$ cat src/rtl/pipe_ctrl_pkg.sv
// Shared FSM encoding, per-stage enable bundle and the RUN-mode issue priority for the stall controller.
// Pure definitions: no state, no latency, no flow control of its own.
package pipe_ctrl_pkg;

  typedef enum logic [1:0] {
    RST_FLUSH = 2'd0,
    RUN       = 2'd1,
    MEM_WAIT  = 2'd2,
    HALT      = 2'd3
  } ctrl_state_e;

  typedef struct packed {
    logic pc_write;
    logic if_id_write;
    logic if_id_flush;
    logic id_ex_bubble;
    logic ex_write;
    logic mem_wb_bubble;
  } stage_en_t;

  localparam stage_en_t EN_FLUSH  = stage_en_t'(6'b001111);
  localparam stage_en_t EN_FREEZE = stage_en_t'(6'b000001);

  // RUN priority below the memory freeze: hazard stall, then redirect, then fetch miss.
  function automatic stage_en_t issue_en(input logic hz, input logic br, input logic imem_rdy);
    stage_en_t e;
    e = stage_en_t'(6'b110010);
    if (hz) begin
      e = stage_en_t'(6'b000110);
    end else if (br) begin
      // Redirect flushes IF/ID; flush dominates whatever write the fetch side offers.
      e = stage_en_t'({1'b1, imem_rdy, 4'b1010});
    end else if (!imem_rdy) begin
      e = stage_en_t'(6'b001010);
    end
    return e;
  endfunction

  function automatic int cnt_width(input int a, input int b);
    int m;
    m = (a > b) ? a : b;
    return $clog2(m + 1);
  endfunction

endpackage

$ cat src/rtl/pipe_ctrl_wait_timer.sv
// Shared counter: saturating up-count for the data-memory watchdog, down-count for the reset flush.
// One-cycle registered count; max_o is combinational from the current count and mode.
module pipe_ctrl_wait_timer #(
  parameter int W          = 8,
  parameter int MAX_WAIT   = 255,
  parameter int FLUSH_INIT = 4
) (
  input  logic clk,
  input  logic rst_n,
  input  logic flush_mode_i,
  input  logic clr_i,
  input  logic inc_i,
  output logic max_o
);

  localparam logic [W-1:0] CNT_MAX  = W'(MAX_WAIT);
  localparam logic [W-1:0] PRE_MAX  = W'(MAX_WAIT - 1);
  localparam logic [W-1:0] CNT_INIT = W'(FLUSH_INIT);

  logic [W-1:0] cnt_q, cnt_d;

  always_comb begin
    cnt_d = cnt_q;
    if (clr_i) begin
      cnt_d = '0;
    end else if (inc_i) begin
      if (flush_mode_i) begin
        if (cnt_q != '0) cnt_d = cnt_q - W'(1);
      end else if (cnt_q != CNT_MAX) begin
        cnt_d = cnt_q + W'(1);
      end
    end
  end

  always_ff @(posedge clk) begin
    if (!rst_n) cnt_q <= CNT_INIT;
    else        cnt_q <= cnt_d;
  end

  // Wait mode flags the cycle whose increment lands on MAX_WAIT; flush mode flags the last flush cycle.
  assign max_o = flush_mode_i ? (cnt_q == '0) : (cnt_q >= PRE_MAX);

endmodule

$ cat src/rtl/pipeline_stall_controller.sv
// Stall/flush sequencer for the 5-stage pipe: zero-latency enables, freezes on dmem wait, stalls upstream on hazards.
// Post-reset flush, dmem watchdog into HALT; perf counters only when CTRL_PERF_CNT_EN is defined.
module pipeline_stall_controller
  import pipe_ctrl_pkg::*;
#(
  parameter int RST_FLUSH_CYC = 5,
  parameter int MAX_MEM_WAIT  = 255,
  parameter int CNT_W         = 32
) (
  input  logic             clk,
  input  logic             rst_n,
  input  logic             hz_stall,
  input  logic             br_taken,
  input  logic             imem_ready,
  input  logic             dmem_req,
  input  logic             dmem_ready,
  output logic             pc_write,
  output logic             if_id_write,
  output logic             if_id_flush,
  output logic             id_ex_bubble,
  output logic             ex_write,
  output logic             mem_wb_bubble,
  output logic             wdog_err,
  output logic [CNT_W-1:0] stall_cnt,
  output logic [CNT_W-1:0] flush_cnt,
  output logic [CNT_W-1:0] memwait_cnt
);

  localparam int TMR_W = cnt_width(MAX_MEM_WAIT, RST_FLUSH_CYC);

  ctrl_state_e state_q, state_d;
  logic        wdog_q, wdog_d;
  logic        tmr_inc, tmr_clr, tmr_max;
  stage_en_t   en;

  pipe_ctrl_wait_timer #(
    .W         (TMR_W),
    .MAX_WAIT  (MAX_MEM_WAIT),
    .FLUSH_INIT(RST_FLUSH_CYC - 1)
  ) u_timer (
    .clk         (clk),
    .rst_n       (rst_n),
    .flush_mode_i(state_q == RST_FLUSH),
    .clr_i       (tmr_clr),
    .inc_i       (tmr_inc),
    .max_o       (tmr_max)
  );

  always_comb begin
    state_d = state_q;
    wdog_d  = wdog_q;
    tmr_inc = 1'b0;
    tmr_clr = 1'b0;
    en      = EN_FREEZE;
    case (state_q)
      RST_FLUSH: begin
        en      = EN_FLUSH;
        tmr_inc = 1'b1;
        if (tmr_max) state_d = RUN;
      end
      RUN: begin
        if (dmem_req && !dmem_ready) begin
          en      = EN_FREEZE;
          tmr_inc = 1'b1;
          state_d = MEM_WAIT;
        end else begin
          en = issue_en(hz_stall, br_taken, imem_ready);
        end
      end
      MEM_WAIT: begin
        if (!dmem_ready) begin
          en      = EN_FREEZE;
          tmr_inc = 1'b1;
          if (tmr_max) begin
            state_d = HALT;
            wdog_d  = 1'b1;
          end
        end else begin
          en      = issue_en(hz_stall, br_taken, imem_ready);
          tmr_clr = 1'b1;
          state_d = RUN;
        end
      end
      HALT:    en = EN_FREEZE;
      default: en = EN_FLUSH;
    endcase
    // Reset overrides combinationally so an in-flight stall or wait is dropped the same cycle.
    if (!rst_n) en = EN_FLUSH;
  end

  always_ff @(posedge clk) begin
    if (!rst_n) begin
      state_q <= RST_FLUSH;
      wdog_q  <= 1'b0;
    end else begin
      state_q <= state_d;
      wdog_q  <= wdog_d;
    end
  end

  assign pc_write      = en.pc_write;
  assign if_id_write   = en.if_id_write;
  assign if_id_flush   = en.if_id_flush;
  assign id_ex_bubble  = en.id_ex_bubble;
  assign ex_write      = en.ex_write;
  assign mem_wb_bubble = en.mem_wb_bubble;
  assign wdog_err      = wdog_q;

`ifdef CTRL_PERF_CNT_EN
  logic             frz, issue_ok;
  logic [CNT_W-1:0] stall_cnt_q, flush_cnt_q, memwait_cnt_q;

  assign frz      = !dmem_ready && ((state_q == RUN && dmem_req) || state_q == MEM_WAIT);
  assign issue_ok = (state_q == RUN || state_q == MEM_WAIT) && !frz;

  always_ff @(posedge clk) begin
    if (!rst_n) begin
      stall_cnt_q   <= '0;
      flush_cnt_q   <= '0;
      memwait_cnt_q <= '0;
    end else begin
      if (issue_ok && hz_stall)              stall_cnt_q   <= stall_cnt_q + CNT_W'(1);
      if (issue_ok && !hz_stall && br_taken) flush_cnt_q   <= flush_cnt_q + CNT_W'(1);
      if (frz)                               memwait_cnt_q <= memwait_cnt_q + CNT_W'(1);
    end
  end

  assign stall_cnt   = stall_cnt_q;
  assign flush_cnt   = flush_cnt_q;
  assign memwait_cnt = memwait_cnt_q;
`else
  assign stall_cnt   = '0;
  assign flush_cnt   = '0;
  assign memwait_cnt = '0;
`endif

endmodule

$ cat config.mk
export PLATFORM = asap7
export DESIGN_NAME = pipeline_stall_controller
export DESIGN_NICKNAME = d
export VERILOG_FILES = /design/src/rtl/pipe_ctrl_pkg.sv /design/src/rtl/pipe_ctrl_wait_timer.sv /design/src/rtl/pipeline_stall_controller.sv
export SDC_FILE = /design/constraint.sdc
export NUM_CORES = 1
export LEC_CHECK = 0
export ABC_AREA = 0
export BUFFER_PORTS_ARGS = -buffer_cell BUFx3_ASAP7_75t_R
export CORE_MARGIN = 0.5
export CORE_UTILIZATION = 45
export CORNER = WC
export CTS_BUF_LIST = BUFx4_ASAP7_75t_R
export DETAILED_ROUTE_END_ITERATION = 10
export PLACE_DENSITY = 0.83
export SLEW_MARGIN = 0
export SYNTH_ARGS = -nofsm -noshare
export SYNTH_HDL_FRONTEND = slang
export SYNTH_HIERARCHICAL = 1
export SYNTH_MINIMUM_KEEP_SIZE = 0
export SYNTH_SLANG_ARGS = --single-unit
$ cat constraint.sdc
# times in ps, capacitances in fF
create_clock -name clk -period 552 [get_ports clk]
set_input_delay 55.2 -clock clk [delete_from_list [all_inputs] [get_ports clk]]
set_output_delay 55.2 -clock clk [all_outputs]
set_load 10 [all_outputs]
$ cat asap7_excerpts/config.mk
# Some lines of asap7/config.mk
# A value set with ?= is a default, which the design's own settings replace.
export DONT_USE_CELLS          = *x1p*_ASAP7* *xp*_ASAP7*
export DONT_USE_CELLS          += SDF* ICG*
export IO_PLACER_H             ?= M4
export IO_PLACER_V             ?= M5
export PLACE_DENSITY ?= 0.60
export MIN_ROUTING_LAYER       ?= M2
export MIN_CLK_ROUTING_LAYER   ?= M4
export MAX_ROUTING_LAYER       ?= M7
$ cat asap7_excerpts/tech.lef
# Some lines of asap7/lef/asap7_tech_1x_201209.lef
LAYER M1
  TYPE ROUTING ;
  DIRECTION VERTICAL ;
  PITCH 0.036 ;
  WIDTH 0.018 ;
END M1
LAYER M2
  TYPE ROUTING ;
  DIRECTION HORIZONTAL ;
  WIDTH 0.018 ;
  PITCH 0.045 0.036 ;
END M2
LAYER M3
  TYPE ROUTING ;
  DIRECTION VERTICAL ;
  PITCH 0.036 ;
  WIDTH 0.018 ;
END M3
LAYER M4
  TYPE ROUTING ;
  DIRECTION HORIZONTAL ;
  PITCH 0.048 ;
  WIDTH 0.024 ;
END M4
LAYER M5
  TYPE ROUTING ;
  DIRECTION VERTICAL ;
  PITCH 0.048 ;
  WIDTH 0.024 ;
END M5
LAYER M6
  TYPE ROUTING ;
  DIRECTION HORIZONTAL ;
  PITCH 0.064 ;
  WIDTH 0.032 ;
END M6
LAYER M7
  TYPE ROUTING ;
  DIRECTION VERTICAL ;
  PITCH 0.064 ;
  WIDTH 0.032 ;
  TYPE ROUTING ;
  DIRECTION VERTICAL ;
END M7
# Some lines of asap7/lef/asap7sc7p5t_28_R_1x_220121a.lef
SITE asap7sc7p5t
  CLASS CORE ;
  SIZE 0.054 BY 0.270 ;
END asap7sc7p5t
$ cat asap7_excerpts/setRC.tcl
# Some lines of asap7/setRC.tcl
# kohm/um and fF/um, for estimates until the routed wires are extracted.
set_layer_rc -layer M2 -resistance 4.62311E-02 -capacitance 1.84542E-01
set_layer_rc -layer M3 -resistance 3.63251E-02 -capacitance 1.53955E-01
set_layer_rc -layer M4 -resistance 2.03083E-02 -capacitance 1.89434E-01
set_layer_rc -layer M5 -resistance 1.93005E-02 -capacitance 1.71593E-01
set_layer_rc -layer M6 -resistance 1.18619E-02 -capacitance 1.76146E-01
set_layer_rc -layer M7 -resistance 1.25311E-02 -capacitance 1.47030E-01
set_wire_rc -signal -resistance 3.23151E-02 -capacitance 1.73323E-01
set_wire_rc -clock -resistance 5.13971E-02 -capacitance 1.44549E-01
$ cat asap7_excerpts/cells.lib
/* Parts of the Liberty data used for synthesis and timing (excerpt, values as in the source). It
   holds, for a selection of cell families, the type with the most instances after synthesis of the
   first run. Some cells of the worst setup path after synthesis of the first run are included.
   Delay tables are given for some arcs of that path, cut to the rows and columns near its slews and
   loads. Where several tables fit an arc's edges, the slowest sets its delay; tables that set no
   delay on this path are left out. All files have the units and conditions of the first. Other
   cells, attributes and tables are omitted. */
/* asap7/lib/NLDM/asap7sc7p5t_INVBUF_RVT_SS_nldm_220122.lib.gz */
library (asap7sc7p5t_INVBUF_RVT_SS_nldm_211120) {
  delay_model : table_lookup;
  capacitive_load_unit (1,ff);
  leakage_power_unit : "1pW";
  time_unit : "1ps";
  voltage_unit : "1V";
  input_threshold_pct_fall : 50;
  input_threshold_pct_rise : 50;
  nom_temperature : 100;
  nom_voltage : 0.63;
  output_threshold_pct_fall : 50;
  output_threshold_pct_rise : 50;
  slew_lower_threshold_pct_fall : 10;
  slew_lower_threshold_pct_rise : 10;
  slew_upper_threshold_pct_fall : 90;
  slew_upper_threshold_pct_rise : 90;
  operating_conditions (PVT_0P63V_100C) {
    process : 1;
    temperature : 100;
    voltage : 0.63;
  }
  lu_table_template (delay_template_7x7_x1) {
    variable_1 : input_net_transition;
    variable_2 : total_output_net_capacitance;
  }
  cell (BUFx2_ASAP7_75t_R) {
    area : 0.0729;
    leakage_power () {
      value : 1885.9;
    }
    pin (Y) {
      direction : output;
      function : "A";
      max_capacitance : 92.16;
    }
    pin (A) {
      direction : input;
      capacitance : 0.5065;
    }
  }
  cell (BUFx6f_ASAP7_75t_R) {
    area : 0.1458;
    pin (Y) {
      direction : output;
      function : "A";
      max_capacitance : 184.32;
      timing () {
        related_pin : "A";
        timing_sense : positive_unate;
        timing_type : combinational;
        cell_fall (delay_template_7x7_x1) {
          index_1 ("10, 20, 40");
          index_2 ("2.88, 5.76");
          values ( \
            "25.3251, 28.6431", \
            "28.8082, 32.1925", \
            "35.6888, 39.0962" \
          );
        }
      }
    }
    pin (A) {
      direction : input;
      capacitance : 1.11924;
    }
  }
  cell (INVx1_ASAP7_75t_R) {
    area : 0.04374;
    leakage_power () {
      value : 707.158;
    }
    pin (Y) {
      direction : output;
      function : "!A";
      max_capacitance : 46.08;
    }
    pin (A) {
      direction : input;
      capacitance : 0.578766;
    }
  }
}
/* asap7/lib/NLDM/asap7sc7p5t_OA_RVT_SS_nldm_211120.lib.gz */
library (asap7sc7p5t_OA_RVT_SS_nldm_211120) {
  lu_table_template (delay_template_7x7_x1) {
    variable_1 : input_net_transition;
    variable_2 : total_output_net_capacitance;
  }
  cell (OA211x2_ASAP7_75t_R) {
    area : 0.11664;
    leakage_power () {
      value : 2244.72;
    }
    pin (Y) {
      direction : output;
      function : "(A1 * B * C) + (A2 * B * C)";
      max_capacitance : 92.16;
      timing () {
        related_pin : "C";
        timing_sense : positive_unate;
        timing_type : combinational;
        when : "(A1 * A2 * B)";
        cell_fall (delay_template_7x7_x1) {
          index_1 ("20, 40");
          index_2 ("1.44, 2.88");
          values ( \
            "60.2558, 66.5479", \
            "67.6786, 73.9354" \
          );
        }
      }
    }
    pin (A1) {
      direction : input;
      capacitance : 0.452518;
    }
    pin (A2) {
      direction : input;
      capacitance : 0.481403;
    }
    pin (B) {
      direction : input;
      capacitance : 0.364942;
    }
    pin (C) {
      direction : input;
      capacitance : 0.375156;
    }
  }
}
/* asap7/lib/NLDM/asap7sc7p5t_SEQ_RVT_SS_nldm_220123.lib */
library (asap7sc7p5t_SEQ_RVT_SS_nldm_220123) {
  lu_table_template (delay_template_7x7) {
    variable_1 : input_net_transition;
    variable_2 : total_output_net_capacitance;
  }
  cell (DFFHQNx1_ASAP7_75t_R) {
    area : 0.2916;
    leakage_power () {
      value : 3148.24;
    }
    pin (QN) {
      direction : output;
      function : "IQN";
      max_capacitance : 46.08;
      timing () {
        related_pin : "CLK";
        timing_sense : non_unate;
        timing_type : rising_edge;
        cell_fall (delay_template_7x7) {
          index_1 ("5, 10");
          index_2 ("1.44, 2.88, 5.76");
          values ( \
            "77.2515, 90.3294, 109.369", \
            "79.0601, 92.1511, 111.196" \
          );
        }
      }
    }
    pin (CLK) {
      direction : input;
      capacitance : 0.446638;
    }
    pin (D) {
      direction : input;
      capacitance : 0.524726;
    }
    ff (IQN,IQNN) {
      clocked_on : "CLK";
      next_state : "!D";
    }
  }
}
/* asap7/lib/NLDM/asap7sc7p5t_SIMPLE_RVT_SS_nldm_211120.lib.gz */
library (asap7sc7p5t_SIMPLE_RVT_SS_nldm_211120) {
  lu_table_template (delay_template_7x7_x1) {
    variable_1 : input_net_transition;
    variable_2 : total_output_net_capacitance;
  }
  cell (AND2x6_ASAP7_75t_R) {
    area : 0.17496;
    pin (Y) {
      direction : output;
      function : "(A * B)";
      max_capacitance : 368.64;
      timing () {
        related_pin : "A";
        timing_sense : positive_unate;
        timing_type : combinational;
        cell_fall (delay_template_7x7_x1) {
          index_1 ("40, 80");
          index_2 ("5.76, 11.52");
          values ( \
            "49.3549, 55.562", \
            "62.6037, 68.9366" \
          );
        }
      }
    }
    pin (A) {
      direction : input;
      capacitance : 0.952092;
    }
    pin (B) {
      direction : input;
      capacitance : 0.914544;
    }
  }
  cell (OR3x2_ASAP7_75t_R) {
    area : 0.10206;
    pin (Y) {
      direction : output;
      function : "(A) + (B) + (C)";
      max_capacitance : 92.16;
      timing () {
        related_pin : "C";
        timing_sense : positive_unate;
        timing_type : combinational;
        cell_fall (delay_template_7x7_x1) {
          index_1 ("20, 40");
          index_2 ("2.88, 5.76, 11.52");
          values ( \
            "63.8102, 73.986, 90.7058", \
            "67.4627, 77.6124, 94.3507" \
          );
        }
      }
    }
    pin (A) {
      direction : input;
      capacitance : 0.54974;
    }
    pin (B) {
      direction : input;
      capacitance : 0.50876;
    }
    pin (C) {
      direction : input;
      capacitance : 0.538296;
    }
  }
  cell (XOR2x2_ASAP7_75t_R) {
    area : 0.16038;
    pin (Y) {
      direction : output;
      function : "(A * !B) + (!A * B)";
      max_capacitance : 92.16;
      timing () {
        related_pin : "B";
        timing_sense : positive_unate;
        timing_type : combinational;
        when : "!A";
        cell_fall (delay_template_7x7_x1) {
          index_1 ("20, 40, 80");
          index_2 ("1.44, 2.88");
          values ( \
            "43.7918, 49.3594", \
            "48.8182, 54.4002", \
            "57.4808, 63.1645" \
          );
        }
      }
    }
    pin (A) {
      direction : input;
      capacitance : 0.847255;
    }
    pin (B) {
      direction : input;
      capacitance : 0.901156;
    }
  }
}
Use of the excerpt's cells after synthesis of the first run.
Cells by type: BUFx2 (number 98, area of all instances 7.144 µm²); INVx1 (number 16, area of all instances 0.700 µm²); DFFHQNx1 (number 11, area of all instances 3.208 µm²); OA211x2 (number 8, area of all instances 0.933 µm²); BUFx6f (number 5, area of all instances 0.729 µm²); AND2x6 (number 1, area of all instances 0.175 µm²); XOR2x2 (number 1, area of all instances 0.160 µm²); OR3x2 (number 1, area of all instances 0.102 µm²); other types (24) (number 67, area of all instances 6.940 µm²); total (number 208, area of all instances 20.091 µm²).

Cell delays on the worst setup path before layout of the first run. OpenSTA, ideal clock, no wires.

Path kind: register -> register. Launch clock arrival: 0.0 ps.

Arcs: DFFHQNx1 (pins CLK->QN, edges rise->fall, input transition 0.0 ps, fanout 6, load 4.20 fF, arc delay 97.2 ps, output arrival 97.2 ps); AND2x6 (pins A->Y, edges fall->fall, input transition 67.2 ps, fanout 4, load 4.24 fF, arc delay 56.7 ps, output arrival 153.9 ps); BUFx6f (pins A->Y, edges fall->fall, input transition 19.4 ps, fanout 9, load 4.93 fF, arc delay 31.0 ps, output arrival 184.9 ps); OR4x1 (pins D->Y, edges fall->fall, input transition 15.7 ps, fanout 2, load 1.49 fF, arc delay 65.6 ps, output arrival 250.5 ps); OR3x2 (pins C->Y, edges fall->fall, input transition 30.6 ps, fanout 7, load 3.44 fF, arc delay 67.7 ps, output arrival 318.2 ps); OA211x2 (pins C->Y, edges fall->fall, input transition 34.1 ps, fanout 1, load 0.89 fF, arc delay 63.1 ps, output arrival 381.4 ps); XOR2x2 (pins B->Y, edges fall->fall, input transition 21.7 ps, fanout 1, load 0.87 fF, arc delay 42.0 ps, output arrival 423.4 ps); OAI21x1 (pins A2->Y, edges fall->rise, input transition 16.0 ps, fanout 1, load 0.52 fF, arc delay 16.6 ps, output arrival 440.0 ps).

Arrival time: 440.0 ps. Data required time: 522.0 ps. Slack: 82.0 ps.

==> results of run 1 <==
logic make-up (layout without fill, tap and decap cells):
family	Yosys count	after routing	synth area share
DFF	11	11	0.1597
and+or+nand+nor	44	44	0.2141
adders and majority gates	1	1	0.01016
xor gates and xnor gates	7	7	0.05806
AOI/OAI and AO/OA	20	20	0.1089
other	1	96	0.002177
buffers and inverters	124	36	0.4470
layer usage:
| metal | share of wire | global-route usage |
|---|---|---|
| M5 | 0.14 | 0.05215 |
| M7 | 0 | 0 |
| M6 | 0 | 0 |
| M2 | 0.31 | 0.1108 |
| M4 | 0.15 | 0.02588 |
| M3 | 0.39 | 0.1048 |
cell type report:
type | count | area share
clock buffer | 4 | 0.02139
inverter | 19 | 0.04584
multi-input combinational | 72 | 0.4118
sequential | 11 | 0.1681
tap | 48 | 0.07334
tie | 96 | 0.2200
timing repair buffer | 13 | 0.05959
sequential cells by signal, indices dropped and copies added, names as in the netlist:
signal	cells
u_timer/cnt_q	8
state_q	2
wdog_err	1
placed cells by master (no fill, tap or decap), types with 2 or more instances in the layout:
master | netlist | final
OA211x2 | 8 | 8
DFFHQNx1 | 11 | 11
NAND2x1 | 4 | 4
OR2x2 | 3 | 3
TIELOx1 | 1 | 96
BUFx4 | 0 | 4
INVx1 | 16 | 16
OA21x2 | 2 | 2
AND2x2 | 7 | 7
AO21x1 | 6 | 6
XNOR2x2 | 3 | 3
NOR2x1 | 5 | 5
BUFx3 | 0 | 13
AND3x1 | 7 | 7
OR4x1 | 2 | 2
AND4x1 | 7 | 7
XNOR2x1 | 3 | 3
INVx2 | 3 | 3
AND5x1 | 3 | 3
worst reg2reg max path: cells and delay by family, from the launching register on:
family / cells / stage delay [ps]
simple gates: 3 / 208
flops: 1 / 108
compound gates: 2 / 85
xor+xnor: 1 / 43
worst min-delay path by stage:
stage	from	to	slack, ps
2_1_floorplan	rst_n	u_timer/cnt_q[2]$_SDFFE_PN1P_	46
3_3_place_gp	rst_n	u_timer/cnt_q[2]$_SDFFE_PN1P_	80
3_5_place_dp	rst_n	u_timer/cnt_q[2]$_SDFFE_PN1P_	81
4_1_cts	rst_n	u_timer/cnt_q[2]$_SDFFE_PN1P_	4
5_1_grt	rst_n	u_timer/cnt_q[2]$_SDFFE_PN1P_	3
6_report	rst_n	u_timer/cnt_q[2]$_SDFFE_PN1P_	4
power groups by stage:
stage               sequential, mW  combinational, mW  clock (mW)
CTS                         0.0479              0.156      0.0165
floorplan                   0.0421              0.171           0
finish                      0.0482              0.156      0.0163
global route                0.0489              0.162      0.0172
detailed placement          0.0486              0.155           0
global placement            0.0486              0.154           0
==> qor.yml, run 1 <==
run_status:
  status: "finished, final reports clean"
synthesis:
  synthDistinctLibCells: 32
  synth_ff_type: "DFFHQNx1"
  synth.top_cell.area_share: 0.3556
  synth-seq-cells: 11
  syn_inst: 208
  postSynthAreaPerCell_um2: 0.09659
  yosys-top-cells-count: "BUFx2, INVx1, DFFHQNx1"
  async_flop_share: 0
  yosysSeqAreaShare: 0.1597
  yosys-top-cells-area: "BUFx2, DFFHQNx1, OA211x2, BUFx6f, AND4x1"
  synth_warnings: 33
  syn_area_um2: 20.09
  synth_top_area_cell: "BUFx2"
  synth.most_common_cell: "BUFx2"
sta:
  whs_ps: 3.683
  period_needed_ps: 461.5
  grt_setup_unrepaired: "false"
  clock_skew_ps: 3.465
  tightest_slew_ps: 133.3
  maxSlewViolCount: 0
  fmax_ghz: 2.167
  max_slew_margin: 0.5833
  fin_ws_ps: 90.47
  final_hold_viol_count: 0
  period_share: 0.8361
  final.setup.tns_ps: 0
  setup_viol: 0
floorplan:
  core_area_um2: 42.69
  io_pins: 110
  initial_utilization: 0.4706
  die_y_um: 7.681
  rows: 24
  die_area_um2: 59.00
  die_width_um: 7.681
routing:
  wl_m3_um: 110
  first_iter_violations: 28
  vias: 1292
  wl_um: 285
  wl_m2_um: 89
  wl_m4_um: 43
  post-route-drc-count: 0
  antenna_left: 0
  drt-pass1-iter-count: 3
  wire_per_inst_um: 1.084
  vias_per_cell: 4.913
finish:
  multiInputGateArea_um2: 7.859
  post-route-util: 0.4471
  drive_above_1_share: 0.2233
  area_delta_synth_final_pct: -5.006
  design_area_um2: 19.09
  layout.nets: 224
  fin_cells: 263
  antennaDiodeCount: 0
  seq_area_um2: 3.208
  fillers: 257
clocking:
  cts-resized-gates: 0
  cts_root_buf: "BUFx4"
  path_clk_slew_ps: 25
  cts_tree: "built"
  htreeDepth: 1
  cts_setup_buffers: 0
  cts_hold_buf: 0
  clk_latency_ps: 69
  cts_sinks: 11
  numCtsBuffers: 3
  clockBufferDepth: 2
place:
  io_buffers: 13
  dp_hpwl_um: 233.3
  post_dp_cell_area_um2: 18.68
  placed_cells: 259
  place_congestion: 0.4876
  pre_cts_ws_ps: 91.05
critical_path:
  r2r-end: "u_timer/cnt_q[2]$_SDFFE_PN1P_"
  critPathLaunchType: "flop"
  setup.worst_path.class: "flop to flop"
  path_max_fanout: 12
  end_kind: "flop"
  critPathTopFamily: "simple AND/OR/NAND/NOR gates"
  cp.depth: 6
  crit_path_end: "u_timer/cnt_q[2]$_SDFFE_PN1P_"
  crit_path_top_delay_cell: "DFFHQNx1"
  arrival_ps: 510
  crit_start: "state_q[0]$_SDFFE_PN0P_"
  max_stage_delay_ps: 108
  worstPathCellList: "AND2x6 > OR4x1 > OR3x2 > OA211x2 > XOR2x2 > OAI21x1"
  rrSetupSlack_ps: 90
  crit_buf_inv: 0
  r2r-start: "state_q[0]$_SDFFE_PN0P_"
  reg2regPathDepth: 6
  cp_data_required_time_ps: 601
global_route:
  gr-usage-all-layers: 0.05928
  overflow: 0
  grt_max_degree: 13
  grt_pass1_vias: 1272
  grt_pass1_wl_um: 455
power_and_ir_drop:
  irDropWorstVdd_mv: 2.118
  pwr-share-seq: 0.219
  leakagePower_nw: 187.9
  p_sw_uw: 110.9
  swShare: 0.5033
  pwr-share-clk: 0.074
  pwr_density_cell_nw_per_um2: 11550
  intPower_uw: 109.3
  power_uw: 220.4
  share_comb_of_total_power: 0.707
worst_hold_path:
  hold_class: "primary input to flop"
  hold_path_depth: 2
run:
  maxCapViolCount: 0
Note: power is estimated with default switching activity, not from simulation.
==> run 2, diff against run 1 <==
==> constraint.sdc (replaced) <==
# times in ps, capacitances in fF
create_clock -name clk -period 440 [get_ports clk]
set_input_delay 44 -clock clk [delete_from_list [all_inputs] [get_ports clk]]
set_output_delay 44 -clock clk [all_outputs]
set_load 10 [all_outputs]
==> run 2 against run 1 <==
Against the previous run: the flow now finishes with violations (setup timing); non-clock buffer count increased by 13; global-route usage increased by 0.77 points; die area unchanged; clock power increased by 26%; worst setup slack got worse by 91 ps; combinational power increased by 42%; flip-flop and latch count unchanged; hold slack improved by 15 ps; critical endpoint is now pc_write.
==> qor.yml, run 2 (synthesized netlist as in run 1, its figures left out) <==
sta:
  fmax_ghz: 2.270
  max_slew_margin: 0.5969  # +0.01365
  fin_ws_ps: -0.5904  # -91.06 ps
  tightest_slew_ps: 129.0  # -4.368 ps
  period_needed_ps: 440.6
  final.setup.tns_ps: -0.5904  # -0.5904 ps
  final_hold_viol_count: 0  # unchanged
  maxSlewViolCount: 0  # unchanged
  grt_setup_unrepaired: "true"
  period_share: 1.001
  clock_skew_ps: 2.324  # -1.141 ps
  setup_viol: 1  # +1
power_and_ir_drop:
  power_uw: 291.4  # +32%
  pwr-share-seq: 0.171  # -0.048
  intPower_uw: 148.1  # +36%
  leakagePower_nw: 215.3  # +15%
  p_sw_uw: 143.1  # +29%
  pwr-share-clk: 0.071  # -0.003
  pwr_density_cell_nw_per_um2: 14380  # +24%
  irDropWorstVdd_mv: 2.579  # +22%
  share_comb_of_total_power: 0.759  # +0.052
  swShare: 0.4910  # -0.01234
floorplan:
  initial_utilization: 0.4706  # unchanged
  core_area_um2: 42.69  # unchanged
  die_area_um2: 59.00  # unchanged
  rows: 24  # unchanged
  die_y_um: 7.681  # unchanged
  io_pins: 110  # unchanged
  die_width_um: 7.681  # unchanged
routing:
  routed.top_layer: "M5"
  antenna_left: 0  # unchanged
  wl_m3_um: 119  # +8.2%
  wl_m4_um: 46  # +7.0%
  wire_per_inst_um: 1.138  # +5.0%
  wl_m2_um: 99  # +11%
  drt-pass1-iter-count: 2  # -1
  first_iter_violations: 18  # -36%
  post-route-drc-count: 0  # unchanged
  vias: 1357  # +5.0%
  wl_um: 314  # +10%
  vias_per_cell: 4.917  # about the same
global_route:
  grt_pass1_wl_um: 487  # +7.0%
  grt_max_degree: 13  # unchanged
  grt_pass1_vias: 1369  # +7.6%
  overflow: 0  # unchanged
  gr-usage-all-layers: 0.06694  # +0.007657
critical_path:
  cp_data_required_time_ps: 396  # -205 ps
  end_kind: "output port"
  setup.worst_path.class: "flop to output port"
  worstPathCellList: "BUFx3 > INVx2 > OA211x2 > OA21x2 > OA211x2 > BUFx6f"
  cp_common_cell: "OA211x2"
  arrival_ps: 397  # -114 ps
  critPathLaunchType: "flop"
  max_stage_delay_ps: 83  # -25 ps
  path_max_fanout: 4  # -8
  crit_path_top_delay_cell: "DFFHQNx1"
  crit_buf_inv: 3  # +3
  critPathTopFamily: "compound AO/OA/AOI/OAI gates"
finish:
  largest_register: "u_timer/cnt_q"
  final_cell_mix: "TIELOx1, INVx1, BUFx3"
  largest_register_ffs: 8  # unchanged
  antennaDiodeCount: 0  # unchanged
  design_area_um2: 20.27  # +6.2%
  final_common_cell: "TIELOx1"
  layout.nets: 237  # +5.8%
  area_delta_synth_final_pct: 0.8720
  drive_above_1_share: 0.2719  # +0.04867
place:
  dp_hpwl_um: 258.5  # +11%
  io_buffers: 13  # unchanged
  place_congestion: 0.4886  # +0.21%
  post_dp_cell_area_um2: 19.33  # +3.5%
worst_hold_path:
  hold_class: "primary input to flop"
clocking:
  numCtsBuffers: 3  # unchanged
  htreeDepth: 1  # unchanged
  cts_root_buf: "BUFx4"
  cts_sinks: 11  # unchanged
  cts_tree: "built"
  path_clk_slew_ps: 24  # about the same
  clockBufferDepth: 2  # unchanged
  clk_latency_ps: 69  # about the same
run_status:
  status: "finished, violations left"
  violations: "setup timing"
run:
  maxCapViolCount: 0  # unchanged
-- run 2: changes by cell type in the layout (fill, tap and decap cells not counted) --
cell and delta:
BUFx6f +3, AND3x1 -1, BUFx2 +10, AND3x2 +1
-- run 2: layout make-up --
type,count,area [µm²]
clock buffer,4,0.4082
fill,254,22.42
inverter,19,0.8748
multi-input combinational,72,7.873
sequential,11,3.208
tap,48,1.400
tie,96,4.199
timing repair buffer,26,2.304
-- run 2: metrics by stage --
stage / setup WS (ps) / hold WS, ps / utilization / std cells
2_1_floorplan: -18.88 / 34.92 / - / 303
3_3_place_gp: 26.54 / 69.22 / 0.4529 / 268
3_5_place_dp: 21.42 / 69.81 / 0.4529 / 268
4_1_cts: -2.573 / 15.71 / 0.4693 / 274
5_1_grt: -11.93 / 18.52 / 0.4747 / 276
6_report: -0.5904 / 18.23 / 0.4747 / 276
-- run 2: power groups by stage --
stage	Sequential, mW	Combinational, mW	Clock (mW)
6_report	0.0497	0.221	0.0206
5_1_grt	0.0502	0.228	0.0219
4_1_cts	0.0499	0.216	0.0210
3_5_place_dp	0.0509	0.213	0
3_3_place_gp	0.0506	0.212	0
2_1_floorplan	0.0528	0.218	0
-- run 2: tightest hold or removal path, cell delays in order --
cell and delay (ps):
BUFx2 20, BUFx3 30, OAI21x1 13
-- run 2: final timing paths --
| check | startpoint | slack [ps] | endpoint | depth (start not counted) |
|---|---|---|---|---|
| max | state_q[0]$_SDFFE_PN0P_ | -0.6 | pc_write | 6 |
| max reg2reg | state_q[0]$_SDFFE_PN0P_ | 3 | u_timer/cnt_q[4]$_SDFFE_PP0P_ | 8 |
| min | rst_n | 18 | u_timer/cnt_q[2]$_SDFFE_PN1P_ | 3 |
| min reg2reg | wdog_err$_SDFFE_PN0P_ | 103 | wdog_err$_SDFFE_PN0P_ | 2 |
-- run 2: timing repair --
| item | CTS | global route |
|---|---|---|
| endpoints found under the setup margin | 4 | 3 |
| setup buffers | 1 | 2 |
| hold buffers | 1 | 0 |
| hold endpoints to repair | 1 | 0 |
| pin swaps | 1 | 5 |
| resized for setup | 6 | 3 |
-- run 2: layer usage --
metal | GRT usage | vias up
M6 | 0 | 0
M1 | - | 504
M3 | 0.1104 | 162
M2 | 0.1205 | 632
M7 | 0 | -
M5 | 0.07256 | 0
M4 | 0.03163 | 59
